<file path="src/rtl/div_unit.sv">
// rtl/div_unit.sv - Multicycle signed radix-2 restoring divider for DIV (LO=quotient, HI=remainder)
module div_unit #(
   parameter int WIDTH = 32,
   parameter int CNT_W = 6
) (
   input  logic             clk,
   input  logic             reset,
   input  logic             DivOp,
   input  logic [WIDTH-1:0] dividend,
   input  logic [WIDTH-1:0] divisor,
   output logic [WIDTH-1:0] hi,
   output logic [WIDTH-1:0] lo,
   output logic             div_end,
   output logic             div_zero,
   output logic             busy
);

   typedef enum logic [1:0] {
      S_IDLE = 2'd0,
      S_CALC = 2'd1,
      S_FIX  = 2'd2
   } state_t;

   state_t           r_state;
   state_t           w_next;
   logic             w_start;
   logic             w_zero;
   logic [CNT_W-1:0] r_cnt;
   logic [WIDTH:0]   r_rem;
   logic [WIDTH-1:0] r_quo;
   logic [WIDTH-1:0] r_dvsr;
   logic             r_sign_q;
   logic             r_sign_r;
   logic [WIDTH-1:0] r_hi;
   logic [WIDTH-1:0] r_lo;
   logic             r_div_end;
   logic             r_div_zero;

   logic [WIDTH-1:0] w_abs_a;
   logic [WIDTH-1:0] w_abs_b;
   logic [WIDTH+1:0] w_shifted;
   logic [WIDTH+1:0] w_trial;
   logic             w_ge;

   assign w_abs_a = dividend[WIDTH-1] ? -dividend : dividend;
   assign w_abs_b = divisor[WIDTH-1]  ? -divisor  : divisor;

   // Remainder always stays below the divisor, so the shifted value fits WIDTH+1 bits;
   // the extra top bit of the trial acts as the borrow.
   assign w_shifted = {r_rem, r_quo[WIDTH-1]};
   assign w_trial   = w_shifted - {2'b00, r_dvsr};
   assign w_ge      = ~w_trial[WIDTH+1];

   always_ff @(posedge clk or posedge reset) begin
      if (reset) begin
         r_state <= S_IDLE;
      end else begin
         r_state <= w_next;
      end
   end

   always_comb begin
      w_next  = r_state;
      w_start = 1'b0;
      w_zero  = 1'b0;
      case (r_state)
         S_IDLE: begin
            if (DivOp) begin
               if (divisor == '0) begin
                  w_zero = 1'b1;
               end else begin
                  w_start = 1'b1;
                  w_next  = S_CALC;
               end
            end
         end
         S_CALC: begin
            if (r_cnt == CNT_W'(WIDTH - 1)) begin
               w_next = S_FIX;
            end
         end
         S_FIX: begin
            w_next = S_IDLE;
         end
         default: begin
            w_next = S_IDLE;
         end
      endcase
   end

   always_ff @(posedge clk or posedge reset) begin
      if (reset) begin
         r_cnt      <= '0;
         r_rem      <= '0;
         r_quo      <= '0;
         r_dvsr     <= '0;
         r_sign_q   <= 1'b0;
         r_sign_r   <= 1'b0;
         r_hi       <= '0;
         r_lo       <= '0;
         r_div_end  <= 1'b0;
         r_div_zero <= 1'b0;
      end else begin
         r_div_end  <= 1'b0;
         r_div_zero <= w_zero;
         if (w_start) begin
            r_quo    <= w_abs_a;
            r_dvsr   <= w_abs_b;
            r_sign_q <= dividend[WIDTH-1] ^ divisor[WIDTH-1];
            r_sign_r <= dividend[WIDTH-1];
            r_rem    <= '0;
            r_cnt    <= '0;
         end
         if (r_state == S_CALC) begin
            r_rem <= w_ge ? w_trial[WIDTH:0] : w_shifted[WIDTH:0];
            r_quo <= {r_quo[WIDTH-2:0], w_ge};
            r_cnt <= r_cnt + CNT_W'(1);
         end
         if (r_state == S_FIX) begin
            r_lo      <= r_sign_q ? -r_quo : r_quo;
            r_hi      <= r_sign_r ? -r_rem[WIDTH-1:0] : r_rem[WIDTH-1:0];
            r_div_end <= 1'b1;
         end
      end
   end

   assign hi       = r_hi;
   assign lo       = r_lo;
   assign div_end  = r_div_end;
   assign div_zero = r_div_zero;
   assign busy     = (r_state != S_IDLE);

endmodule
</file>
<file path="config.mk">
export PLATFORM = asap7
export DESIGN_NAME = div_unit
export DESIGN_NICKNAME = d
export VERILOG_FILES = /design/src/rtl/div_unit.sv
export SDC_FILE = /design/constraint.sdc
export NUM_CORES = 1
export LEC_CHECK = 0
export ABC_AREA = 1
export BUFFER_PORTS_ARGS = -buffer_cell BUFx2_ASAP7_75t_R
export CORE_ASPECT_RATIO = 0.5
export CORE_UTILIZATION = 45
export CORNER = TC
export DETAILED_ROUTE_END_ITERATION = 12
export PLACE_DENSITY_LB_ADDON = 0.05
export SYNTH_ARGS = -nofsm -noshare
export SYNTH_HDL_FRONTEND = slang
export SYNTH_SLANG_ARGS = --single-unit
</file>
<file path="constraint.sdc">
# times in ps, capacitances in fF
create_clock -name clk -period 1200 [get_ports clk]
set_input_delay 240 -clock clk [delete_from_list [all_inputs] [get_ports clk]]
set_output_delay 240 -clock clk [all_outputs]
set_load 1 [all_outputs]
</file>
==> metrics.txt, run 1 <==
hold buffers post-CTS=0; maximum clock path buffer count=2; Slew Viols, Final=0; total vias in the final route=14,800; CP required=1252 ps; ys flop type=DFFASRHQNx1; Hold Slack=56.2 ps; fill count=2,750; Crit. End Element=flip-flop; M3 Usage GRT=19.3%; post-CTS setup buffers=0; Final min period=645 ps; post-synth top area share=30.6%; yosys warns=1; Setup TNS Final=0 ps; die area=573 sq um; Final Hold Vio Count=0; number of diodes=0; CP Data Arrival Time=697 ps; Synth area leader=DFFASRHQNx1; initial core utilization=46.0%; RSZ-0062 raised after global routing=no; CP max FO=45; mapped cell area=214 sq um; Area contributors post-synth=DFFASRHQNx1 31%, OAI21x1 10%, XOR2x2 8.6%; DRC Markers=0; WL final=4650 microns; Final Cycle Share=53.8%; most numerous cell in the Yosys netlist=INVx1; core area=466 sq um; Setup CP Type=primary input to flip-flop; M4 Use GR=1.84%; 1st-pass router iterations=4; grt total ovfl=0; max_cap viols=0; 1st-iter DRT viols=229; register bit count reported by yosys=173; PortBufs=133; fin nets=2,064; Post-Syn Instances=1,726; htree depth=4; Worst setup SP type=primary input; mean post-synth cell area=0.124 sq um; GRT Overall Usage=9.95%; CTS resizes=0; Hold WC Path Type=flip-flop to flip-flop; Final Wtd Congestion=0.553; row count=56; Die Wd=32.9 microns; Via density=6.89; Root Driver=BUFx8; asr flop ratio synth=100%; P_leak=168 nW; M2 GRT Util=25.6%; sequential share of the synthesized area=30.6%; via count of the first global-routing pass=13,600; unique cell type count in the Yosys netlist=42; Power Density=6480 nW/um^2; clock sink count=173; clk_skew=9.80 ps; largest net degree at the start of global routing=104; Post-DRT Antenna Nets=0; Die Height=17.4 microns; Max-slew headroom=21.1%; fraction of final layout cells sized beyond drive strength 1=23.4%; Wirelength per Cell=2.16 microns; Ports=134; status=completed; clock buffer count from CTS=17; GRT busiest layer=M2; Worst-path clk slew=15 ps; Slew @ Worst Pin=253 ps; CTS tree=done; Final Setup Violations=0; P&R area growth vs syn=11.4%; hpwl dp=3650 microns; peak supply drop=2150 uV; Max Freq=1.55 GHz; first-pass GRT wire length=7210 microns; worst skew pair latency=83 ps; most frequent cells after synthesis=276 x INVx1, 191 x NOR2x1, 184 x OAI21x1, 173 x DFFASRHQNx1, 153 x NAND2x1
## power by group
part	leakage (nW)	switching [mW]	total, mW	internal, mW
Clock	10.4	0.0854	0.188	0.103
Sequential	29.1	0.0783	0.308	0.229
Combinational	128	0.588	1.05	0.465
## placed cells by master (no fill, tap or decap), types with 4 or more instances in the layout
cell         synthesis  routed
AND2x2              81      81
AND3x1              55      55
AND4x1               8       8
AO21x1             152     152
AO22x2               4       4
AOI21x1            103     103
BUFx16f              0      16
BUFx2               37     134
BUFx3               10       8
DFFASRHQNx1        173     173
INVx1              276     275
INVx3                2       4
INVx4                1       4
NAND2x1            153     153
NAND3x1             23      23
NAND3x2              4       4
NOR2x1             191     191
NOR2x2               7       7
NOR3x1              10      10
OA21x2              35      35
OAI21x1            184     184
OAI22x1              4       4
OR2x2                6       6
OR3x1               17      17
OR4x1                8       8
TIEHIx1              1     173
XNOR2x2             32      32
XOR2x2             115     115
## metal layers
metal / up-vias / part of all wire (%) / routed length [microns]
M2: 8290 / 45 / 2080
M5: 0 / 2.2 / 102
M3: 562 / 47 / 2180
M7: - / 0 / 0
M1: 5862 / - / -
M4: 109 / 6.1 / 282
M6: 0 / 0 / 0
## cells by family (layout without fill, tap and decap cells)
kind of cell / count (synthesis) / count (layout) / share of synthesized area, %
other cells: 1 / 173 / 0.0204
flops: 173 / 173 / 30.6
simple gates: 570 / 570 / 25.2
fa+ha+maj: 4 / 4 / 0.279
compound gates: 487 / 487 / 24.3
xor+xnor: 148 / 148 / 11.1
buf+inv: 343 / 454 / 8.51
## path summary, 6_finish.rpt
check	startpoint	to	slack [ps]	depth (start not counted)
max in group asynchronous	reset	r_dvsr[9]$_DFFE_PP0P_	836	3
min in group asynchronous	reset	div_end$_DFF_PP0_	186	2
max	divisor[0]	r_quo[16]$_DFFE_PP0P_	555	13
min reg2reg	lo[9]$_DFFE_PP0P_	lo[9]$_DFFE_PP0P_	56	1
min	lo[9]$_DFFE_PP0P_	lo[9]$_DFFE_PP0P_	56	1
max reg2reg	r_state[1]$_DFFE_PP0P_	r_quo[10]$_DFFE_PP0P_	667	7
## critical path, stage by stage
cell and delay, ps:
BUFx2 20, NOR2x2 20, NAND3x2 20, NOR2x2 20, NAND3x2 20, NOR2x2 23
NAND3x2 23, NOR2x2 23, NAND3x2 39, NAND2x2 85, INVx4 87, AOI21x1 32
OAI21x1 13
## cell type report
class                           count  area [sq um]  area share, %
Multi-Input combinational cell   1209           131           54.6
Tie cell                          173          7.57           3.17
Timing Repair Buffer              142          10.5           4.41
Clock buffer                       18          5.38           2.25
Clock inverter                     14          2.80           1.17
Inverter                          280          12.4           5.19
Sequential cell                   173          65.6           27.4
Tap cell                          141          4.11           1.72
## metrics by stage
step | power, mW | area (sq um) | setup WS (ps) | cells | utilization (%)
3_5_place_dp | 1.37 | 231 | 477 | 2118 | 49.5
4_1_cts | 1.56 | 239 | 565 | 2150 | 51.3
6_report | 1.55 | 239 | 555 | 2150 | 51.3
3_3_place_gp | 1.36 | 231 | 484 | 2118 | 49.5
2_1_floorplan | 1.27 | 222 | 488 | 1898 | -
5_1_grt | 1.62 | 239 | 535 | 2150 | 51.3
## flip-flops by register name, summed over array words and instances, names as in the netlist, 2 cells and up
signal and flops:
hi 32, r_rem 33, r_state 2, r_dvsr 32, r_cnt 6, r_quo 32, lo 32
Power figures use the tool's default switching activity.
==> run 2: changes to the inputs <==
==> constraint.sdc (replaced) <==
# times in ps, capacitances in fF
create_clock -name clk -period 642 [get_ports clk]
set_input_delay 128.4 -clock clk [delete_from_list [all_inputs] [get_ports clk]]
set_output_delay 128.4 -clock clk [all_outputs]
set_load 1 [all_outputs]
==> metrics.txt, run 2 (same netlist as run 1, synthesis figures left out) <==
status=completed (unchanged); fill count=2,655 (was 2,750); CTS resizes=0 (unchanged); Largest stage delay, worst path=78 ps (was 87 ps); Setup CP Type=flip-flop to flip-flop (was primary input to flip-flop); 1st-pass router iterations=4 (unchanged); Ports=134 (unchanged); Slew @ Worst Pin=206 ps (was 253 ps); RSZ-0062 raised after global routing=no (unchanged); hold buffers post-CTS=0 (unchanged); maximum clock path buffer count=2 (unchanged); CTS tree=done (unchanged); worst path bufs/invs=2 (unchanged); Cells after DPL=2,125 (was 2,118); Final Wtd Congestion=0.557 (was 0.553); first-pass GRT wire length=7270 microns (was 7210 microns); M4 Use GR=2.32% (was 1.84%); DRC Markers=0 (unchanged); Critical Path Start=r_quo[31]$_DFFE_PP0P_ (was divisor[0]); max FFs per register=33 (unchanged); worst skew pair latency=83 ps (about the same); most common cell after layout, fill and taps aside=INVx1 (unchanged); register area=65.6 sq um (unchanged); CP dominant cell by count=OAI21x1; htree depth=4 (unchanged); commonest cells after routing, fill and taps aside=275 x INVx1, 191 x NOR2x1, 184 x OAI21x1, 173 x DFFASRHQNx1, 173 x TIEHIx1 (unchanged); CP Data Arrival Time=543 ps (was 697 ps); Final Hold Vio Count=0 (unchanged); Die Height=17.4 microns (unchanged); Die Wd=32.9 microns (unchanged); fin nets=2,071 (was 2,064); Crit. End Element=flip-flop (unchanged); CP max FO=17 (was 45); GRT busiest layer=M2 (unchanged); Wirelength per Cell=2.16 microns (about the same); Finished Layout Cells=2,157 (was 2,150); Max-slew headroom=35.6% (was 21.1%); WL final=4650 microns (about the same); clock buffer count from CTS=17 (unchanged); grt total ovfl=0 (unchanged); hpwl dp=3650 microns (about the same); GRT Overall Usage=10.0% (was 9.95%); core area=466 sq um (unchanged); Final Cycle Share=75.1%; Post-DRT Antenna Nets=0 (unchanged); Worst setup SP type=flip-flop (was primary input); M3 Usage GRT=19.8% (was 19.3%); clk_skew=9.43 ps (was 9.80 ps); CP required=702 ps (was 1252 ps); total vias in the final route=15,000 (was 14,800); M2 GRT Util=24.9% (was 25.6%); row count=56 (unchanged); CP Cell Sequence=INVx1, NOR2x1, FAx1, AOI21x1, OAI21x1, AOI21x1, OAI21x1, OAI21x1, NAND2x2, BUFx6f, NOR2x1, OAI21x1 (was BUFx2, NOR2x2, NAND3x2, NOR2x2, NAND3x2, NOR2x2, NAND3x2, NOR2x2, NAND3x2, NAND2x2, INVx4, AOI21x1, OAI21x1); Hold WC Path Type=flip-flop to flip-flop (unchanged); Worst-path clk slew=15 ps (about the same); via count of the first global-routing pass=13,800 (was 13,600); Top delay family on crit path=compound AO/OA/AOI/OAI gates (was simple AND/OR/NAND/NOR gates); Multi-input gate area=131 sq um (unchanged); Root Driver=BUFx8 (unchanged); Via density=6.96 (was 6.89); clock sink count=173 (unchanged); fraction of final layout cells sized beyond drive strength 1=23.7% (was 23.4%); number of diodes=0 (unchanged); max_cap viols=0 (unchanged); Slew Viols, Final=0 (unchanged); Final min period=482 ps; PortBufs=133 (unchanged); P&R area growth vs syn=11.5% (was 11.4%); peak supply drop=3870 uV (was 2150 uV); Worst R2R Start=r_quo[31]$_DFFE_PP0P_ (was r_state[1]$_DFFE_PP0P_); largest net degree at the start of global routing=104 (unchanged); 1st-iter DRT viols=265 (was 229); Max Freq=2.07 GHz; HP Start=lo[9]$_DFFE_PP0P_ (unchanged); P_leak=170 nW (was 168 nW); Power Density=12,100 nW/um^2 (was 6480 nW/um^2); Final Setup Violations=0 (unchanged); Most flops, register=r_rem (unchanged); Slowest cell on crit path=DFFASRHQNx1 (was INVx4); post-CTS setup buffers=0 (unchanged); die area=573 sq um (unchanged); initial core utilization=46.0% (unchanged); Setup TNS Final=0 ps (unchanged)
[run 2: changes by cell type in the layout (fill, tap and decap cells not counted)]
| cell | delta |
|---|---|
| CKINVDCx5p33 | -2 |
| BUFx10 | +3 |
| INVx8 | -1 |
| BUFx8 | +1 |
| INVx4 | +2 |
| CKINVDCx6p67 | -2 |
| BUFx2 | +1 |
| INVx6 | -1 |
| BUFx3 | +3 |
| BUFx6f | +3 |
[run 2: per-layer routing]
metal  vias up  wire length [microns]  share of wire, %
M1        5876                      -                 -
M3         578                   2230                48
M2        8446                   2030                44
M4         108                    291               6.3
M6           0                      4             0.086
M7           -                      0                 0
M5           3                     95               2.0
[run 2: where the power goes]
part           total (mW)  switching [mW]  internal, mW
clock network       0.353           0.148         0.205
registers           0.569           0.140         0.429
logic                1.98            1.11         0.872
total                2.90            1.40          1.51
[run 2: final timing paths]
check                                            end  slack [ps]  depth (start not counted)
worst max register to register  r_rem[1]$_DFFE_PP0P_         160                         12
max in group asynchronous       r_rem[5]$_DFFE_PP0P_         386                          3
worst min-delay path               lo[9]$_DFFE_PP0P_          56                          1
worst max-delay path            r_rem[1]$_DFFE_PP0P_         160                         12
worst min register to register     lo[9]$_DFFE_PP0P_          56                          1
min in group asynchronous          lo[6]$_DFFE_PP0P_          76                          2
[run 2: stage by stage]
step | cell area (sq um) | hold slack (ps) | setup slack, ps | utilization [%] | power [mW]
2_1_floorplan | 222 | 54.8 | 41.9 | - | 2.37
5_1_grt | 239 | 57.2 | 135 | 51.3 | 3.03
3_3_place_gp | 232 | 56.8 | 123 | 49.7 | 2.55
6_report | 239 | 55.6 | 160 | 51.3 | 2.90
4_1_cts | 239 | 56.4 | 162 | 51.3 | 2.91
3_5_place_dp | 232 | 56.8 | 119 | 49.7 | 2.56
[run 2: cell type report]
type                            instances  share of cell area, %
Inverter                              280                   5.19
Sequential cell                       173                   27.4
Timing Repair Buffer                  149                   4.79
Clock inverter                         10                  0.573
Multi-Input combinational cell       1209                   54.6
Tap cell                              141                   1.72
Tie cell                              173                   3.16
Clock buffer                           22                   2.52
==> run 3: changes to the inputs <==
==> constraint.sdc (replaced) <==
# times in ps, capacitances in fF
create_clock -name clk -period 460 [get_ports clk]
set_input_delay 92 -clock clk [delete_from_list [all_inputs] [get_ports clk]]
set_output_delay 92 -clock clk [all_outputs]
set_load 1 [all_outputs]
==> metrics.txt, run 3 (same netlist as run 1, synthesis figures left out) <==
status=completed (unchanged); Ports=134 (unchanged); Place WS=16.8 ps (was 119 ps); Final Setup Violations=0 (unchanged); Wirelength per Cell=2.18 microns (was 2.16 microns); CTS resizes=0 (unchanged); Final Cycle Share=92.7% (was 75.1%); commonest cells after routing, fill and taps aside=275 x INVx1, 191 x NOR2x1, 184 x OAI21x1, 173 x DFFASRHQNx1, 173 x TIEHIx1 (unchanged); Most flops, register=r_rem (unchanged); 1st-pass router iterations=4 (unchanged); Final Util=52.1% (was 51.3%); largest net degree at the start of global routing=104 (unchanged); Crit. End Element=flip-flop (unchanged); PortBufs=133 (unchanged); CP Data Arrival Time=485 ps (was 543 ps); CP required=518 ps (was 702 ps); Pwr Total=4.16 mW (was 2.90 mW); CTS tree=done (unchanged); Worst setup SP type=flip-flop (unchanged); FF-to-FF End=r_rem[7]$_DFFE_PP0P_ (was r_rem[1]$_DFFE_PP0P_); hold buffers post-CTS=0 (unchanged); P_leak=175 nW (was 170 nW); maximum clock path buffer count=2 (unchanged); Root Driver=BUFx8 (unchanged); CP max FO=18 (was 17); WL M3=2290 microns (was 2230 microns); 1st-iter DRT viols=313 (was 265); Final Hold Vio Count=0 (unchanged); fin nets=2,108 (was 2,071); setup slack after layout=33.4 ps (was 160 ps); Power Density=17,100 nW/um^2 (was 12,100 nW/um^2); FF-to-FF setup slack=33 ps (was 160 ps); worst skew pair latency=84 ps (was 83 ps); max_cap viols=0 (unchanged); Final min period=427 ps (was 482 ps); clock buffer count from CTS=17 (unchanged); clk_skew=10.0 ps (was 9.43 ps); Max-slew headroom=38.3% (was 35.6%); RSZ-0062 raised after global routing=no (unchanged); Worst R2R Start=r_quo[31]$_DFFE_PP0P_ (unchanged); most common cell after layout, fill and taps aside=INVx1 (unchanged); hpwl dp=3800 microns (was 3650 microns); Slew @ Worst Pin=197 ps (was 206 ps); Final Wtd Congestion=0.563 (was 0.557); core area=466 sq um (unchanged); number of diodes=0 (unchanged); Setup CP Type=flip-flop to flip-flop (unchanged); Slew Viols, Final=0 (unchanged); Worst-path clk slew=15 ps (about the same); max FFs per register=33 (unchanged); Via density=6.91 (was 6.96); P&R area growth vs syn=13.2% (was 11.5%); die area=573 sq um (unchanged); initial core utilization=46.0% (unchanged); Worst R2R Path Depth=13 (was 12); Die Wd=32.9 microns (unchanged); peak supply drop=5710 uV (was 3870 uV); Critical Path Start=r_quo[31]$_DFFE_PP0P_ (unchanged); GRT Overall Usage=10.3% (was 10.0%); Max Freq=2.34 GHz (was 2.07 GHz); Slowest cell on crit path=DFFASRHQNx1 (unchanged); post-CTS setup buffers=0 (unchanged); htree depth=4 (unchanged); Die Height=17.4 microns (unchanged); grt total ovfl=0 (unchanged); CP Cell Sequence=INVx1, NOR2x1, FAx1, INVx1, OAI21x1, AOI21x1, OAI21x1, AOI21x1, NAND2x1, XOR2x2, BUFx6f, NOR2x1, OAI21x1 (was INVx1, NOR2x1, FAx1, AOI21x1, OAI21x1, AOI21x1, OAI21x1, OAI21x1, NAND2x2, BUFx6f, NOR2x1, OAI21x1); WL final=4780 microns (was 4650 microns); routed length on M2=2090 microns (was 2030 microns); DRC Markers=0 (unchanged); via count of the first global-routing pass=13,900 (was 13,800); CP dominant cell by count=OAI21x1 (unchanged); Post-DRT Antenna Nets=0 (unchanged); fraction of final layout cells sized beyond drive strength 1=25.0% (was 23.7%); total vias in the final route=15,200 (was 15,000); row count=56 (unchanged); Setup TNS Final=0 ps (unchanged); Hold WC Path Type=primary input to asynchronous set/reset pin (was flip-flop to flip-flop); M4 Routed Length=310 microns (was 291 microns); first-pass GRT wire length=7420 microns (was 7270 microns); Largest stage delay, worst path=60 ps (was 78 ps); clock sink count=173 (unchanged)
-- run 3: final cells by class --
cell class                      count  area (sq um)
Clock buffer                       22          6.30
Clock inverter                      9          1.09
Fill cell                        2710           223
Inverter                          280          12.4
Multi-Input combinational cell   1209           131
Sequential cell                   173          65.6
Tap cell                          141          4.11
Tie cell                          173          7.57
Timing Repair Buffer              186          15.1
-- run 3: critical path: cells and delay by family, from the launching register on --
family	cells	cell delay (ps)
xor+xnor	1	36
fa+ha+maj	1	47
compound gates	5	90
simple gates	3	66
buf+inv	3	94
flops	1	60
-- run 3: report_power, final --
group,switching (mW),internal [mW],leakage [nW]
sequential,0.169,0.598,29.1
combinational,1.61,1.27,135
clock,0.208,0.300,11.0
total,1.98,2.17,175
-- run 3: worst max path at each step --
stage,endpoint,slack [ps],cells after the start
after floorplan,r_rem[22]$_DFFE_PP0P_,68,13
after global placement,r_quo[13]$_DFFE_PP0P_,22,13
after detailed placement,r_quo[13]$_DFFE_PP0P_,17,13
after CTS,r_rem[7]$_DFFE_PP0P_,37,13
after global routing,r_rem[7]$_DFFE_PP0P_,18,13
final,r_rem[7]$_DFFE_PP0P_,33,13
-- run 3: metal layers --
| layer | part of all wire (%) | up-vias | GRT usage (%) |
|---|---|---|---|
| M1 | - | 5948 | - |
| M2 | 44 | 8516 | 26.3 |
| M3 | 48 | 570 | 20.1 |
| M4 | 6.5 | 117 | 1.88 |
| M5 | 2.1 | 2 | 1.79 |
| M6 | 0 | 0 | 0 |
| M7 | 0 | - | 0 |
-- run 3: metrics by stage --
step	hold WS, ps	cell area [sq um]	std cells
after floorplan	54.8	222	1898
after global placement	57.0	235	2162
after detailed placement	56.8	235	2162
after CTS	30.6	243	2193
after global routing	22.4	243	2193
final	28.2	243	2193
